<file path="config.mk">
export PLATFORM = asap7
export DESIGN_NAME = imem_program_loader_flat
export DESIGN_NICKNAME = d
export VERILOG_FILES = /design/src/rtl/mips_pkg.sv /design/src/rtl/imem_program_loader_if.sv /design/src/rtl/sync_fifo.sv /design/src/rtl/imem_program_loader.sv /design/src/flat_wrapper.sv
export SDC_FILE = /design/constraint.sdc
export NUM_CORES = 1
export LEC_CHECK = 0
export BUFFER_PORTS_ARGS = -buffer_cell BUFx2_ASAP7_75t_R
export CORE_ASPECT_RATIO = 0.8
export CORE_MARGIN = 2
export CORE_UTILIZATION = 58
export CORNER = BC
export DETAILED_ROUTE_END_ITERATION = 16
export GPL_TIMING_DRIVEN = 0
export MAX_ROUTING_LAYER = M5
export PLACE_DENSITY_LB_ADDON = 0.2
export SLEW_MARGIN = 20
export SYNTH_ARGS = -nofsm -noshare
export SYNTH_HDL_FRONTEND = slang
export SYNTH_SLANG_ARGS = --single-unit
</file>
<file path="constraint.sdc">
# times in ps, capacitances in fF
create_clock -name clk -period 270 [get_ports clk]
set_input_delay 13.5 -clock clk [delete_from_list [all_inputs] [get_ports clk]]
set_output_delay 13.5 -clock clk [all_outputs]
set_load 0.5 [all_outputs]
</file>
<file path="src/rtl/mips_pkg.sv">
// Shared MIPS encoding constants, input kind and loader state enums, and the
// field-to-machine-word encoder used by the program loader.
package mips_pkg;

  localparam logic [5:0] OP_RTYPE = 6'h00;
  localparam logic [5:0] OP_J     = 6'h02;
  localparam logic [5:0] OP_BEQ   = 6'h04;
  localparam logic [5:0] OP_ADDI  = 6'h08;
  localparam logic [5:0] OP_LW    = 6'h23;
  localparam logic [5:0] OP_SW    = 6'h2B;

  typedef enum logic [2:0] {
    K_R    = 3'd0,
    K_LW   = 3'd1,
    K_SW   = 3'd2,
    K_BEQ  = 3'd3,
    K_ADDI = 3'd4,
    K_J    = 3'd5
  } kind_e;

  typedef enum logic [1:0] {
    S_IDLE,
    S_LOAD,
    S_DRAIN,
    S_DONE
  } state_e;

  function automatic logic kind_legal(input logic [2:0] kind);
    return kind <= K_J;
  endfunction

  function automatic logic [31:0] encode(
    input logic [2:0]  kind,
    input logic [4:0]  rs,
    input logic [4:0]  rt,
    input logic [4:0]  rd,
    input logic [4:0]  shamt,
    input logic [5:0]  funct,
    input logic [15:0] imm,
    input logic [25:0] target
  );
    logic [31:0] w;
    w = '0;
    case (kind)
      K_R:     w = {OP_RTYPE, rs, rt, rd, shamt, funct};
      K_LW:    w = {OP_LW,   rs, rt, imm};
      K_SW:    w = {OP_SW,   rs, rt, imm};
      K_BEQ:   w = {OP_BEQ,  rs, rt, imm};
      K_ADDI:  w = {OP_ADDI, rs, rt, imm};
      K_J:     w = {OP_J, target};
      default: w = '0;
    endcase
    return w;
  endfunction

endpackage

</file>
<file path="src/rtl/imem_program_loader_if.sv">
// Instruction-field input stream and instruction-memory write port of the loader.
interface imem_program_loader_if #(
  parameter int unsigned ADDR_W = 8
);
  logic              in_valid;
  logic              in_ready;
  logic [2:0]        in_kind;
  logic [4:0]        in_rs;
  logic [4:0]        in_rt;
  logic [4:0]        in_rd;
  logic [4:0]        in_shamt;
  logic [5:0]        in_funct;
  logic [15:0]       in_imm;
  logic [25:0]       in_target;
  logic              in_last;
  logic              imem_we;
  logic              imem_ready;
  logic [ADDR_W-1:0] imem_addr;
  logic [31:0]       imem_wdata;

  modport master (
    output in_valid, in_kind, in_rs, in_rt, in_rd, in_shamt, in_funct,
           in_imm, in_target, in_last, imem_ready,
    input  in_ready, imem_we, imem_addr, imem_wdata
  );

  modport slave (
    input  in_valid, in_kind, in_rs, in_rt, in_rd, in_shamt, in_funct,
           in_imm, in_target, in_last, imem_ready,
    output in_ready, imem_we, imem_addr, imem_wdata
  );
endinterface

</file>
<file path="src/rtl/sync_fifo.sv">
// Single-clock FIFO with registered full/empty; push on full and pop on empty are dropped.
module sync_fifo #(
  parameter int unsigned WIDTH = 32,
  parameter int unsigned DEPTH = 4
) (
  input  logic             clk,
  input  logic             reset,
  input  logic             push,
  input  logic [WIDTH-1:0] din,
  input  logic             pop,
  output logic [WIDTH-1:0] dout,
  output logic             full,
  output logic             empty
);
  localparam int unsigned AW = $clog2(DEPTH);

  logic [WIDTH-1:0] mem [DEPTH];
  logic [AW-1:0]    wp, rp;
  logic [AW:0]      cnt;
  logic             do_push, do_pop;

  assign do_push = push && !full;
  assign do_pop  = pop && !empty;
  assign full    = (cnt == (AW+1)'(DEPTH));
  assign empty   = (cnt == '0);
  assign dout    = mem[rp];

  always_ff @(posedge clk or posedge reset) begin
    if (reset) begin
      wp  <= '0;
      rp  <= '0;
      cnt <= '0;
    end else begin
      if (do_push) wp <= wp + 1'b1;
      if (do_pop)  rp <= rp + 1'b1;
      case ({do_push, do_pop})
        2'b10:   cnt <= cnt + 1'b1;
        2'b01:   cnt <= cnt - 1'b1;
        default: cnt <= cnt;
      endcase
    end
  end

  always_ff @(posedge clk) begin
    if (do_push) mem[wp] <= din;
  end
endmodule

</file>
<file path="src/rtl/imem_program_loader.sv">
// Encodes decoded instruction fields into MIPS words, buffers them, and writes
// them to consecutive instruction-memory addresses for one load session.
module imem_program_loader
  import mips_pkg::*;
#(
  parameter int unsigned ADDR_W     = 8,
  parameter int unsigned FIFO_DEPTH = 4
) (
  input  logic                  clk,
  input  logic                  reset,
  input  logic                  start,
  input  logic [ADDR_W-1:0]     base_addr,
  imem_program_loader_if.slave  bus,
  output logic                  busy,
  output logic                  done,
  output logic [ADDR_W:0]       words_written,
  output logic                  err_illegal,
  output logic                  err_wrap
);
  state_e            state, state_nx;
  logic [ADDR_W-1:0] addr;
  logic              fifo_full, fifo_empty;
  logic [31:0]       fifo_dout, enc_word;
  logic              accept, legal, push, wr_done;

  assign legal    = kind_legal(bus.in_kind);
  assign enc_word = encode(bus.in_kind, bus.in_rs, bus.in_rt, bus.in_rd,
                           bus.in_shamt, bus.in_funct, bus.in_imm, bus.in_target);

  // in_ready looks only at the registered full flag, so a same-cycle pop never raises it
  assign bus.in_ready   = (state == S_LOAD) && !fifo_full;
  assign accept         = bus.in_valid && bus.in_ready;
  assign push           = accept && legal;
  assign bus.imem_we    = !fifo_empty && ((state == S_LOAD) || (state == S_DRAIN));
  assign bus.imem_addr  = addr;
  assign bus.imem_wdata = fifo_dout;
  assign wr_done        = bus.imem_we && bus.imem_ready;
  assign busy           = (state != S_IDLE);
  assign done           = (state == S_DONE);

  sync_fifo #(.WIDTH(32), .DEPTH(FIFO_DEPTH)) u_fifo (
    .clk   (clk),
    .reset (reset),
    .push  (push),
    .din   (enc_word),
    .pop   (wr_done),
    .dout  (fifo_dout),
    .full  (fifo_full),
    .empty (fifo_empty)
  );

  always_comb begin
    state_nx = state;
    case (state)
      S_IDLE:  if (start) state_nx = S_LOAD;
      S_LOAD:  if (accept && bus.in_last) state_nx = S_DRAIN;
      S_DRAIN: if (fifo_empty && !wr_done) state_nx = S_DONE;
      S_DONE:  state_nx = S_IDLE;
      default: state_nx = S_IDLE;
    endcase
  end

  always_ff @(posedge clk or posedge reset) begin
    if (reset) state <= S_IDLE;
    else       state <= state_nx;
  end

  always_ff @(posedge clk or posedge reset) begin
    if (reset) begin
      addr          <= '0;
      words_written <= '0;
      err_illegal   <= 1'b0;
      err_wrap      <= 1'b0;
    end else if (state == S_IDLE) begin
      if (start) begin
        addr          <= base_addr;
        words_written <= '0;
        err_illegal   <= 1'b0;
        err_wrap      <= 1'b0;
      end
    end else begin
      if (accept && !legal) err_illegal <= 1'b1;
      if (wr_done) begin
        addr          <= addr + 1'b1;
        words_written <= words_written + 1'b1;
        if (addr == '1) err_wrap <= 1'b1;
      end
    end
  end
endmodule
</file>
<file path="src/flat_wrapper.sv">
// flat-port wrapper written by rule: the top's interface ports become plain ports
module imem_program_loader_flat import mips_pkg::*;
#(
  parameter int unsigned ADDR_W     = 8,
  parameter int unsigned FIFO_DEPTH = 4
)
  (clk, reset, start, base_addr, busy, done, words_written, err_illegal, err_wrap, bus_in_valid, bus_in_kind, bus_in_rs, bus_in_rt, bus_in_rd, bus_in_shamt, bus_in_funct, bus_in_imm, bus_in_target, bus_in_last, bus_imem_ready, bus_in_ready, bus_imem_we, bus_imem_addr, bus_imem_wdata);
  imem_program_loader_if #(.ADDR_W(ADDR_W)) bus_i ();
  input  logic clk;
  input  logic reset;
  input  logic start;
  input  logic [ADDR_W-1:0] base_addr;
  output logic busy;
  output logic done;
  output logic [ADDR_W:0] words_written;
  output logic err_illegal;
  output logic err_wrap;
  input wire logic [$bits(bus_i.in_valid)-1:0] bus_in_valid;
  input wire logic [$bits(bus_i.in_kind)-1:0] bus_in_kind;
  input wire logic [$bits(bus_i.in_rs)-1:0] bus_in_rs;
  input wire logic [$bits(bus_i.in_rt)-1:0] bus_in_rt;
  input wire logic [$bits(bus_i.in_rd)-1:0] bus_in_rd;
  input wire logic [$bits(bus_i.in_shamt)-1:0] bus_in_shamt;
  input wire logic [$bits(bus_i.in_funct)-1:0] bus_in_funct;
  input wire logic [$bits(bus_i.in_imm)-1:0] bus_in_imm;
  input wire logic [$bits(bus_i.in_target)-1:0] bus_in_target;
  input wire logic [$bits(bus_i.in_last)-1:0] bus_in_last;
  input wire logic [$bits(bus_i.imem_ready)-1:0] bus_imem_ready;
  output wire logic [$bits(bus_i.in_ready)-1:0] bus_in_ready;
  output wire logic [$bits(bus_i.imem_we)-1:0] bus_imem_we;
  output wire logic [$bits(bus_i.imem_addr)-1:0] bus_imem_addr;
  output wire logic [$bits(bus_i.imem_wdata)-1:0] bus_imem_wdata;
  assign bus_i.in_valid = bus_in_valid;
  assign bus_i.in_kind = bus_in_kind;
  assign bus_i.in_rs = bus_in_rs;
  assign bus_i.in_rt = bus_in_rt;
  assign bus_i.in_rd = bus_in_rd;
  assign bus_i.in_shamt = bus_in_shamt;
  assign bus_i.in_funct = bus_in_funct;
  assign bus_i.in_imm = bus_in_imm;
  assign bus_i.in_target = bus_in_target;
  assign bus_i.in_last = bus_in_last;
  assign bus_i.imem_ready = bus_imem_ready;
  assign bus_in_ready = bus_i.in_ready;
  assign bus_imem_we = bus_i.imem_we;
  assign bus_imem_addr = bus_i.imem_addr;
  assign bus_imem_wdata = bus_i.imem_wdata;
  imem_program_loader #(.ADDR_W(ADDR_W), .FIFO_DEPTH(FIFO_DEPTH)) u_core (.clk(clk), .reset(reset), .start(start), .base_addr(base_addr), .bus(bus_i), .busy(busy), .done(done), .words_written(words_written), .err_illegal(err_illegal), .err_wrap(err_wrap));
endmodule
</file>
==> impl_metrics.env, run 1 <==
export IMPL_synth_simple_gate_area_share_pct=23.1
export IMPL_netlist_area_leader_share_pct=30.1
export IMPL_grt_util_all_layers_pct=12.9
export IMPL_drtIter0Drc=194
export IMPL_post_synth_top_area_cell="DFFHQNx1"
export IMPL_netlist_cell_type_count=42
export IMPL_p_leak_nw=86.8
export IMPL_synthXorXnorAreaFrac_pct=1.39
export IMPL_ys_ff_latch=148
export IMPL_gr_usage_m3_pct=18.5
export IMPL_slew_headroom_pct=41.5
export IMPL_path_max_fanout=10
export IMPL_drc=0
export IMPL_place_detailed_hpwl_um=2000
export IMPL_yosysSeqAreaShare_pct=39.2
export IMPL_rsz0062_at_grt="false"
export IMPL_drv_cap=0
export IMPL_clock_fmax_mhz=3840
export IMPL_final_common_cell="BUFx2"
export IMPL_nets=1299
export IMPL_netlist_area_um2=116
export IMPL_via_per_inst=6.91
export IMPL_setup_violations=0
export IMPL_yosys_area_share_adder_pct=0
export IMPL_grt_pass1_wl_um=4230
export IMPL_gp_congestion=0.622
export IMPL_drt_wirelength_per_cell_um=2.09
export IMPL_grt_busiest_layer="M2"
export IMPL_first_pass_iters=3
export IMPL_clock_path_buffers=2
export IMPL_post_cts_setup_buffer_count=0
export IMPL_final_setup_tns_ps=0
export IMPL_grt_max_degree=29
export IMPL_syn_inst=937
export IMPL_first_global_vias=8415
export IMPL_htreeDepth=4
export IMPL_area_growth_pct=22.7
export IMPL_place_area_um2=130
export IMPL_start_util_pct=59.5
export IMPL_fin_crit_ps=261
export IMPL_drive_gt1_share_pct=46.5
export IMPL_drt_total_wl_um=2750
export IMPL_synth_warnings=1
export IMPL_start_kind="register"
export IMPL_overflow=0
export IMPL_root_buffer="BUFx4"
export IMPL_final_hold_violation_count=0
export IMPL_nFillCells=1049
export IMPL_die_h_um=16.7
export IMPL_diodes=0
export IMPL_crit_required_ps=257
export IMPL_synth_comb_area_leader="compound AO/OA/AOI/OAI gates"
export IMPL_rows=46
export IMPL_cts_buffers=17
export IMPL_peakVddDrop_uv=13900
export IMPL_hp_class="input port to register"
export IMPL_avgSynthCellArea_um2=0.124
export IMPL_post_place_ws_ps=45.6
export IMPL_yosys_most_used_dff="DFFHQNx1"
export IMPL_clk_pin_slew_ps=12
export IMPL_die_width_um=19.8
export IMPL_cts_sinks=148
export IMPL_antenna_left=0
export IMPL_powerDensity_nw_per_um2=35900
export IMPL_grtUsagem4_pct=4.40
export IMPL_whs_ps=1.03
export IMPL_coreArea_um2=196
export IMPL_crit_arrival_ps=247
export IMPL_final_cell_mix="BUFx2 (266), INVx1 (124), DFFHQNx1 (120)"
export IMPL_synth_compound_area_share_pct=26.6
export IMPL_fin_crit_sh_pct=96.5
export IMPL_port_buffers=136
export IMPL_async_flop_share_pct=18.9
export IMPL_status="completed"
export IMPL_io_pins=140
export IMPL_die_area_um2=331
export IMPL_path_class="register to output pin"
export IMPL_slew_violations=0
export IMPL_tritoncts="done"
export IMPL_setup_slack_ps=9.45
export IMPL_worst_pin_slew_ps=187
export IMPL_worst_setup_path_end_kind="output pin"
export IMPL_final_area_um2=143
export IMPL_clk_latency_ps=64
export IMPL_vias=9109
export IMPL_grt_m2_usage_pct=23.0
export IMPL_ys_top_cells_by_area="DFFHQNx1 (30%), DFFASRHQNx1 (9.1%), OA21x2 (8.7%), NAND2x1 (8.0%), AO21x1 (6.4%)"
export IMPL_finClkSkew_ps=5.59
[cells by family after synthesis]
logic type             count (synthesis)
XOR/XNOR                              10
other                                  2
AO/OA/AOI/OAI                        295
flip-flops                           148
AND/OR/NAND/NOR                      294
buffers and inverters                188
[cell usage after synthesis (2+ instances only)]
cell	number
AND2x2	45
DFFASRHQNx1	28
OR2x2	29
OR3x1	31
DFFHQNx1	120
AND3x1	10
AND5x2	2
AND5x1	2
OAI22x1	2
AO32x1	6
BUFx4f	6
AOI21x1	37
OAI21x1	2
OA21x2	99
XNOR2x2	8
OA211x2	49
OR3x2	6
BUFx3	10
INVx1	124
OR5x1	6
AO21x1	85
BUFx6f	9
NAND2x1	107
NOR2x1	47
AO22x1	13
OR4x1	3
BUFx2	36
[where the power goes]
part / switching [mW] / internal (mW) / leakage (nW)
logic: 1.10 / 1.39 / 61.1
registers: 0.274 / 1.55 / 20.9
clock network: 0.368 / 0.452 / 4.74
[routing by layer]
| layer | vias up | wire length [um] |
|---|---|---|
| M1 | 3618 | - |
| M3 | 594 | 1240 |
| M5 | 0 | 95 |
| M7 | - | 0 |
| M6 | 0 | 0 |
| M2 | 4793 | 1050 |
| M4 | 104 | 373 |
[through the flow]
stage                     power, mW  std cells  utilization (%)
after floorplan                3.70        964                -
after global placement         4.19       1192             66.5
after detailed placement       4.22       1192             66.5
after CTS                      5.12       1319             72.9
after global routing           5.29       1319             72.9
final                          5.13       1319             72.9
[layout make-up]
cell class / instances / area (um2) / share of cell area [%]
Timing Repair Buffer: 231 / 16.8 / 11.8
Sequential cell: 148 / 45.6 / 31.9
Inverter: 126 / 5.57 / 3.90
Tie cell: 29 / 1.27 / 0.888
Multi-Input combinational cell: 599 / 59.4 / 41.6
Clock inverter: 11 / 1.50 / 1.05
Buffer: 62 / 5.83 / 4.08
Tap cell: 92 / 2.68 / 1.88
Clock buffer: 21 / 4.11 / 2.88
[repair_timing]
action,CTS,global route
gates resized for setup,0,3
endpoints found under the hold margin,91,0
setup endpoints to repair,0,1
hold buffers,95,0
[final timing paths]
| path | from | to | slack [ps] | cells past startpoint |
|---|---|---|---|---|
| worst max-delay path | u_core.u_fifo.rp[0] | bus_imem_wdata[31] | 9 | 8 |
| worst min-delay path | bus_in_funct[0] | u_core.u_fifo.mem[3][0] | 1 | 6 |
| worst max register to register | u_core.u_fifo.cnt[0] | u_core.u_fifo.mem[2][24] | 34 | 7 |
| worst min register to register | u_core.u_fifo.mem[2][11] | u_core.u_fifo.mem[2][11] | 36 | 1 |
| max in group asynchronous | reset | u_core.u_fifo.cnt[2] | 227 | 3 |
| min in group asynchronous | reset | u_core.u_fifo.rp[1] | 7 | 3 |
[flip-flops by register name, summed over array words and instances, names as in the netlist]
register,flops
u_core.bus.imem_addr,8
u_core.u_fifo.cnt,3
u_core.u_fifo.wp,2
u_core.u_fifo.rp,2
u_core.state,2
u_core.err_illegal,1
u_core.err_wrap,1
u_core.words_written,9
u_core.u_fifo.mem,120
[worst max-delay path, stage by stage (launching register included)]
cell and delay (ps):
DFFASRHQNx1 39, BUFx2 18, BUFx2 26, BUFx4f 25, NOR2x1 10, AO21x1 16, AO21x1 17, BUFx2 15
BUFx2 13
Power figures use the tool's default switching activity.
==> run 2: changes to the inputs <==
--- a/config.mk
+++ b/config.mk
@@ -14,6 +14,7 @@
 export GPL_TIMING_DRIVEN = 0
 export MAX_ROUTING_LAYER = M5
 export PLACE_DENSITY_LB_ADDON = 0.2
+export SETUP_SLACK_MARGIN = 20.0
 export SLEW_MARGIN = 20
 export SYNTH_ARGS = -nofsm -noshare
 export SYNTH_HDL_FRONTEND = slang
==> impl_metrics.env, run 2 (synthesized netlist as in run 1, its figures left out) <==
export IMPL_status="completed"
export IMPL_drv_cap=0
export IMPL_htreeDepth=4
export IMPL_crit_required_ps=257
export IMPL_wl_m3_um=1240
export IMPL_place_area_um2=130
export IMPL_holdCritStartpoint="bus_in_funct[0]"
export IMPL_setup_violations=0
export IMPL_setup_slack_ps=26.6
export IMPL_grt_max_degree=29
export IMPL_fin_crit_sh_pct=90.2
export IMPL_cts_sinks=148
export IMPL_crit_buf_inv=4
export IMPL_nets=1299
export IMPL_post_place_ws_ps=45.6
export IMPL_area_growth_pct=23.0
export IMPL_place_detailed_hpwl_um=2000
export IMPL_io_pins=140
export IMPL_crit_arrival_ps=230
export IMPL_diodes=0
export IMPL_startpoint="u_core.u_fifo.rp[1]"
export IMPL_slew_violations=0
export IMPL_first_pass_iters=4
export IMPL_path_class="register to output pin"
export IMPL_rsz0062_at_grt="false"
export IMPL_worst_pin_slew_ps=189
export IMPL_final_cells=1319
export IMPL_gp_congestion=0.622
export IMPL_final_setup_tns_ps=0
export IMPL_wl_m2_um=1040
export IMPL_grt_util_all_layers_pct=12.9
export IMPL_root_buffer="BUFx4"
export IMPL_worst_path_most_repeated_cell="BUFx2"
export IMPL_coreArea_um2=196
export IMPL_clk_latency_ps=62
export IMPL_grt_pass1_wl_um=4230
export IMPL_p_leak_nw=87.2
export IMPL_via_per_inst=6.94
export IMPL_die_area_um2=331
export IMPL_clk_pin_slew_ps=12
export IMPL_hp_class="input port to register"
export IMPL_multi_input_area_um2=59.4
export IMPL_first_global_vias=8422
export IMPL_post_cts_setup_buffer_count=0
export IMPL_start_util_pct=59.5
export IMPL_overflow=0
export IMPL_m4_length_um=381
export IMPL_clock_path_buffers=2
export IMPL_final_area_um2=143
export IMPL_slew_headroom_pct=41.1
export IMPL_finClkSkew_ps=5.14
export IMPL_drtIter0Drc=237
export IMPL_nFillCells=1045
export IMPL_critical_path_max_stage_delay_ps=48
export IMPL_drc=0
export IMPL_start_kind="register"
export IMPL_crit_family="buffers and inverters"
export IMPL_die_width_um=19.8
export IMPL_worst_setup_path_end_kind="output pin"
export IMPL_clock_fmax_mhz=4110
export IMPL_peakVddDrop_uv=14400
export IMPL_vias=9149
export IMPL_drt_wirelength_per_cell_um=2.09
export IMPL_die_h_um=16.7
export IMPL_final_hold_violation_count=0
export IMPL_seqCellArea_um2=45.6
export IMPL_crit_path_cell_trace="INVx1 > BUFx3 > OA211x2 > AO21x1 > BUFx2 > BUFx2"
export IMPL_rr_startpoint="u_core.u_fifo.cnt[0]"
export IMPL_path_max_fanout=10
export IMPL_drt_total_wl_um=2760
export IMPL_tritoncts="done"
export IMPL_regMostFlops="u_core.u_fifo.mem"
export IMPL_place_inst=1192
export IMPL_powerDensity_nw_per_um2=36000
export IMPL_fin_crit_ps=243
export IMPL_antenna_left=0
export IMPL_drive_gt1_share_pct=46.5
export IMPL_port_buffers=136
export IMPL_slowest_stage="DFFASRHQNx1"
export IMPL_rows=46
export IMPL_cts_buffers=17
export IMPL_final_common_cell="BUFx2"
export IMPL_largest_register_ffs=120
export IMPL_final_cell_mix="BUFx2 (260), INVx1 (124), DFFHQNx1 (120)"
## run 2: cell count changes in the layout (fill, tap and decap cells not counted)
| cell | before | now |
|---|---|---|
| BUFx3 | 11 | 15 |
| BUFx6f | 9 | 11 |
| BUFx4f | 9 | 8 |
| BUFx2 | 266 | 260 |
| BUFx12f | 1 | 2 |
## run 2: metal layers
layer / global-route usage, % / up-vias / share of wire [%]
M1: - / 3618 / -
M2: 23.0 / 4799 / 38
M3: 18.5 / 630 / 45
M4: 4.40 / 102 / 14
M5: 2.65 / 0 / 3.4
M6: - / 0 / 0
M7: - / - / 0
## run 2: final cells by class
class,instances,area share [%]
tie,29,0.886
clock inverter,11,1.05
clock buffer,21,2.87
multi-input combinational,599,41.5
timing repair buffer,231,11.8
buffer,62,4.32
inverter,126,3.89
sequential,148,31.9
tap,92,1.87
## run 2: worst register-to-register path, stage by stage (launching register included)
cell and delay (ps):
DFFASRHQNx1 59, AND2x4 25, AO211x2 25, OR5x1 39, BUFx3 25, BUFx6f 23, OA21x2 21, BUFx2 13
## run 2: report_power, final
part           switching, mW  total (mW)  internal (mW)
Combinational           1.11        2.51           1.41
Clock                  0.367       0.820          0.452
Sequential             0.274        1.82           1.55
Total                   1.75        5.16           3.41
## run 2: through the flow
step | total power [mW] | hold slack (ps) | util [%]
final | 5.16 | 0.372 | 73.1
after global routing | 5.31 | 0.165 | 73.1
after global placement | 4.19 | 28.9 | 66.5
after detailed placement | 4.22 | 29.1 | 66.5
after floorplan | 3.70 | 15.3 | -
after CTS | 5.13 | 0.536 | 72.9
## run 2: worst paths after layout
| kind | to | slack (ps) | cells past startpoint |
|---|---|---|---|
| max | bus_imem_wdata[31] | 27 | 6 |
| max in group asynchronous | u_core.u_fifo.cnt[2] | 225 | 3 |
| min | u_core.u_fifo.mem[3][0] | 0.4 | 6 |
| max reg2reg | u_core.u_fifo.mem[2][24] | 34 | 7 |
| min reg2reg | u_core.u_fifo.mem[2][11] | 36 | 1 |
| min in group asynchronous | u_core.u_fifo.rp[1] | 6 | 3 |
## run 2: timing repair
item | CTS | global route
pin swaps | 0 | 0
hold endpoints to repair | 91 | 0
gates resized for setup | 5 | 10
cloned | 0 | 0
setup endpoints to repair | 12 | 15
hold buffers | 95 | 0
==> run 3: changes to the inputs <==
==> constraint.sdc (replaced) <==
# times in ps, capacitances in fF
create_clock -name clk -period 245 [get_ports clk]
set_input_delay 12.25 -clock clk [delete_from_list [all_inputs] [get_ports clk]]
set_output_delay 12.25 -clock clk [all_outputs]
set_load 0.5 [all_outputs]
==> impl_metrics.env, run 3 (synthesized netlist as in run 1, its figures left out) <==
export IMPL_status="complete, but fails checks"
export IMPL_violations="hold timing"
export IMPL_vias=9282
export IMPL_first_pass_iters=4
export IMPL_peakVddDrop_uv=16400
export IMPL_grt_busiest_layer="M2"
export IMPL_finClkSkew_ps=5.00
export IMPL_drive_gt1_share_pct=47.4
export IMPL_fin_crit_ps=238
export IMPL_clk_latency_ps=62
export IMPL_path_max_fanout=10
export IMPL_slew_headroom_pct=41.9
export IMPL_crit_path_cell_trace="BUFx6f > BUFx2 > NOR2x1 > AO21x1 > AO21x1 > BUFx2"
export IMPL_root_buffer="BUFx4"
export IMPL_startpoint="u_core.u_fifo.rp[0]"
export IMPL_grt_m2_usage_pct=22.8
export IMPL_antenna_left=0
export IMPL_slew_violations=0
export IMPL_final_setup_tns_ps=0
export IMPL_rr_startpoint="u_core.state[1]"
export IMPL_first_global_vias=8446
export IMPL_worst_setup_path_end_kind="output pin"
export IMPL_drv_cap=0
export IMPL_reg2reg_depth=9
export IMPL_grt_pass1_wl_um=4230
export IMPL_clock_fmax_mhz=4210
export IMPL_nets=1317
export IMPL_overflow=0
export IMPL_p_leak_nw=90.0
export IMPL_crit_cells=6
export IMPL_utilization_pct=74.6
export IMPL_powerDensity_nw_per_um2=40100
export IMPL_crit_required_ps=233
export IMPL_fin_crit_sh_pct=97.0
export IMPL_die_area_um2=331
export IMPL_whs_path_depth=6
export IMPL_io_pins=140
export IMPL_crit_arrival_ps=225
export IMPL_rows=46
export IMPL_drt_wirelength_per_cell_um=2.08
export IMPL_drt_total_wl_um=2780
export IMPL_holdCritStartpoint="bus_in_funct[0]"
export IMPL_place_inst=1192
export IMPL_port_buffers=136
export IMPL_clk_pin_slew_ps=12
export IMPL_critical_path_max_stage_delay_ps=43
export IMPL_rsz0062_at_grt="true"
export IMPL_area_growth_pct=25.5
export IMPL_drc=0
export IMPL_cts_sinks=148
export IMPL_gp_congestion=0.622
export IMPL_die_h_um=16.7
export IMPL_crit_family="buffers and inverters"
export IMPL_tritoncts="done"
export IMPL_setup_violations=0
export IMPL_diodes=0
export IMPL_seqCellArea_um2=45.6
export IMPL_final_hold_violation_count=2
export IMPL_via_per_inst=6.94
export IMPL_cts_buffers=17
export IMPL_grtUsagem4_pct=4.63
export IMPL_start_util_pct=59.5
export IMPL_multi_input_area_um2=59.5
export IMPL_gr_usage_m3_pct=18.4
export IMPL_regMostFlops="u_core.u_fifo.mem"
export IMPL_clock_path_buffers=2
export IMPL_final_cell_mix="BUFx2 (244), INVx1 (123), DFFHQNx1 (120)"
export IMPL_drtIter0Drc=162
export IMPL_grt_max_degree=29
export IMPL_path_class="register to output pin"
export IMPL_slowest_stage="DFFASRHQNx1"
export IMPL_whs_ps=-1.45
export IMPL_largest_register_ffs=120
export IMPL_coreArea_um2=196
export IMPL_final_common_cell="BUFx2"
export IMPL_final_cells=1337
export IMPL_htreeDepth=4
export IMPL_die_width_um=19.8
export IMPL_nFillCells=987
export IMPL_hp_class="input port to register"
export IMPL_grt_util_all_layers_pct=12.9
export IMPL_start_kind="register"
export IMPL_crit_buf_inv=3
export IMPL_place_detailed_hpwl_um=2000
export IMPL_worst_pin_slew_ps=186
## run 3: cell count changes in the layout (fill, tap and decap cells not counted), sizes merged
| cell | delta |
|---|---|
| BUF | +18 |
## run 3: worst register-to-register path, stage delays in order (launching register included)
cell and delay, ps:
DFFASRHQNx1 43, BUFx3 20, AND2x2 22, NAND2x1 17, BUFx2 30, OA21x2 25
AOI21x1 7, BUFx2 15, AOI21x1 9, BUFx2 14
## run 3: routing by layer
layer  part of all wire [%]  vias to the layer above  wire length, um
M3                       45                      617             1250
M6                        0                        0                0
M5                      3.4                        0               95
M1                        -                     3654                -
M7                        0                        -                0
M2                       38                     4892             1060
M4                       13                      119              369
## run 3: worst paths after layout
path                                                 end  slack (ps)
worst max-delay path                   bus_imem_wdata[5]           7
worst min-delay path             u_core.u_fifo.mem[3][0]          -1
worst max register to register   u_core.bus.imem_addr[4]          29
worst min register to register  u_core.u_fifo.mem[2][11]          36
max in group asynchronous        u_core.words_written[1]         202
min in group asynchronous            u_core.u_fifo.rp[1]           5
## run 3: what timing repair did
action                                 CTS  global route
resized for setup                       32            21
setup buffers                            9             7
endpoints found under the hold margin   96             2
hold buffers                            93             2
pin swaps                                0             1
cloned                                   1             1
setup endpoints to repair               33            63
## run 3: final cells by class
cell class	count	area share, %
Multi-Input combinational cell	599	40.7
Sequential cell	148	31.2
Timing Repair Buffer	249	12.9
Buffer	62	4.77
Inverter	126	3.82
Clock buffer	21	2.81
Tap cell	92	1.84
Clock inverter	11	1.03
Tie cell	29	0.868
## run 3: through the flow
| stage | area, um2 | total power [mW] | worst slack (ps) |
|---|---|---|---|
| 6_report | 146 | 5.87 | 7.29 |
| 5_1_grt | 146 | 6.04 | 1.03 |
| 4_1_cts | 145 | 5.76 | 12.8 |
| 3_5_place_dp | 130 | 4.65 | 20.6 |
| 3_3_place_gp | 130 | 4.61 | 20.5 |
| 2_1_floorplan | 118 | 4.08 | 37.4 |
## run 3: power breakdown
group          leakage [nW]  internal (mW)  switching [mW]  total, mW
Combinational          64.3           1.70            1.26       2.96
Clock                  4.74          0.499           0.404      0.902
Sequential             20.9           1.71           0.294       2.00
Total                  90.0           3.91            1.96       5.87
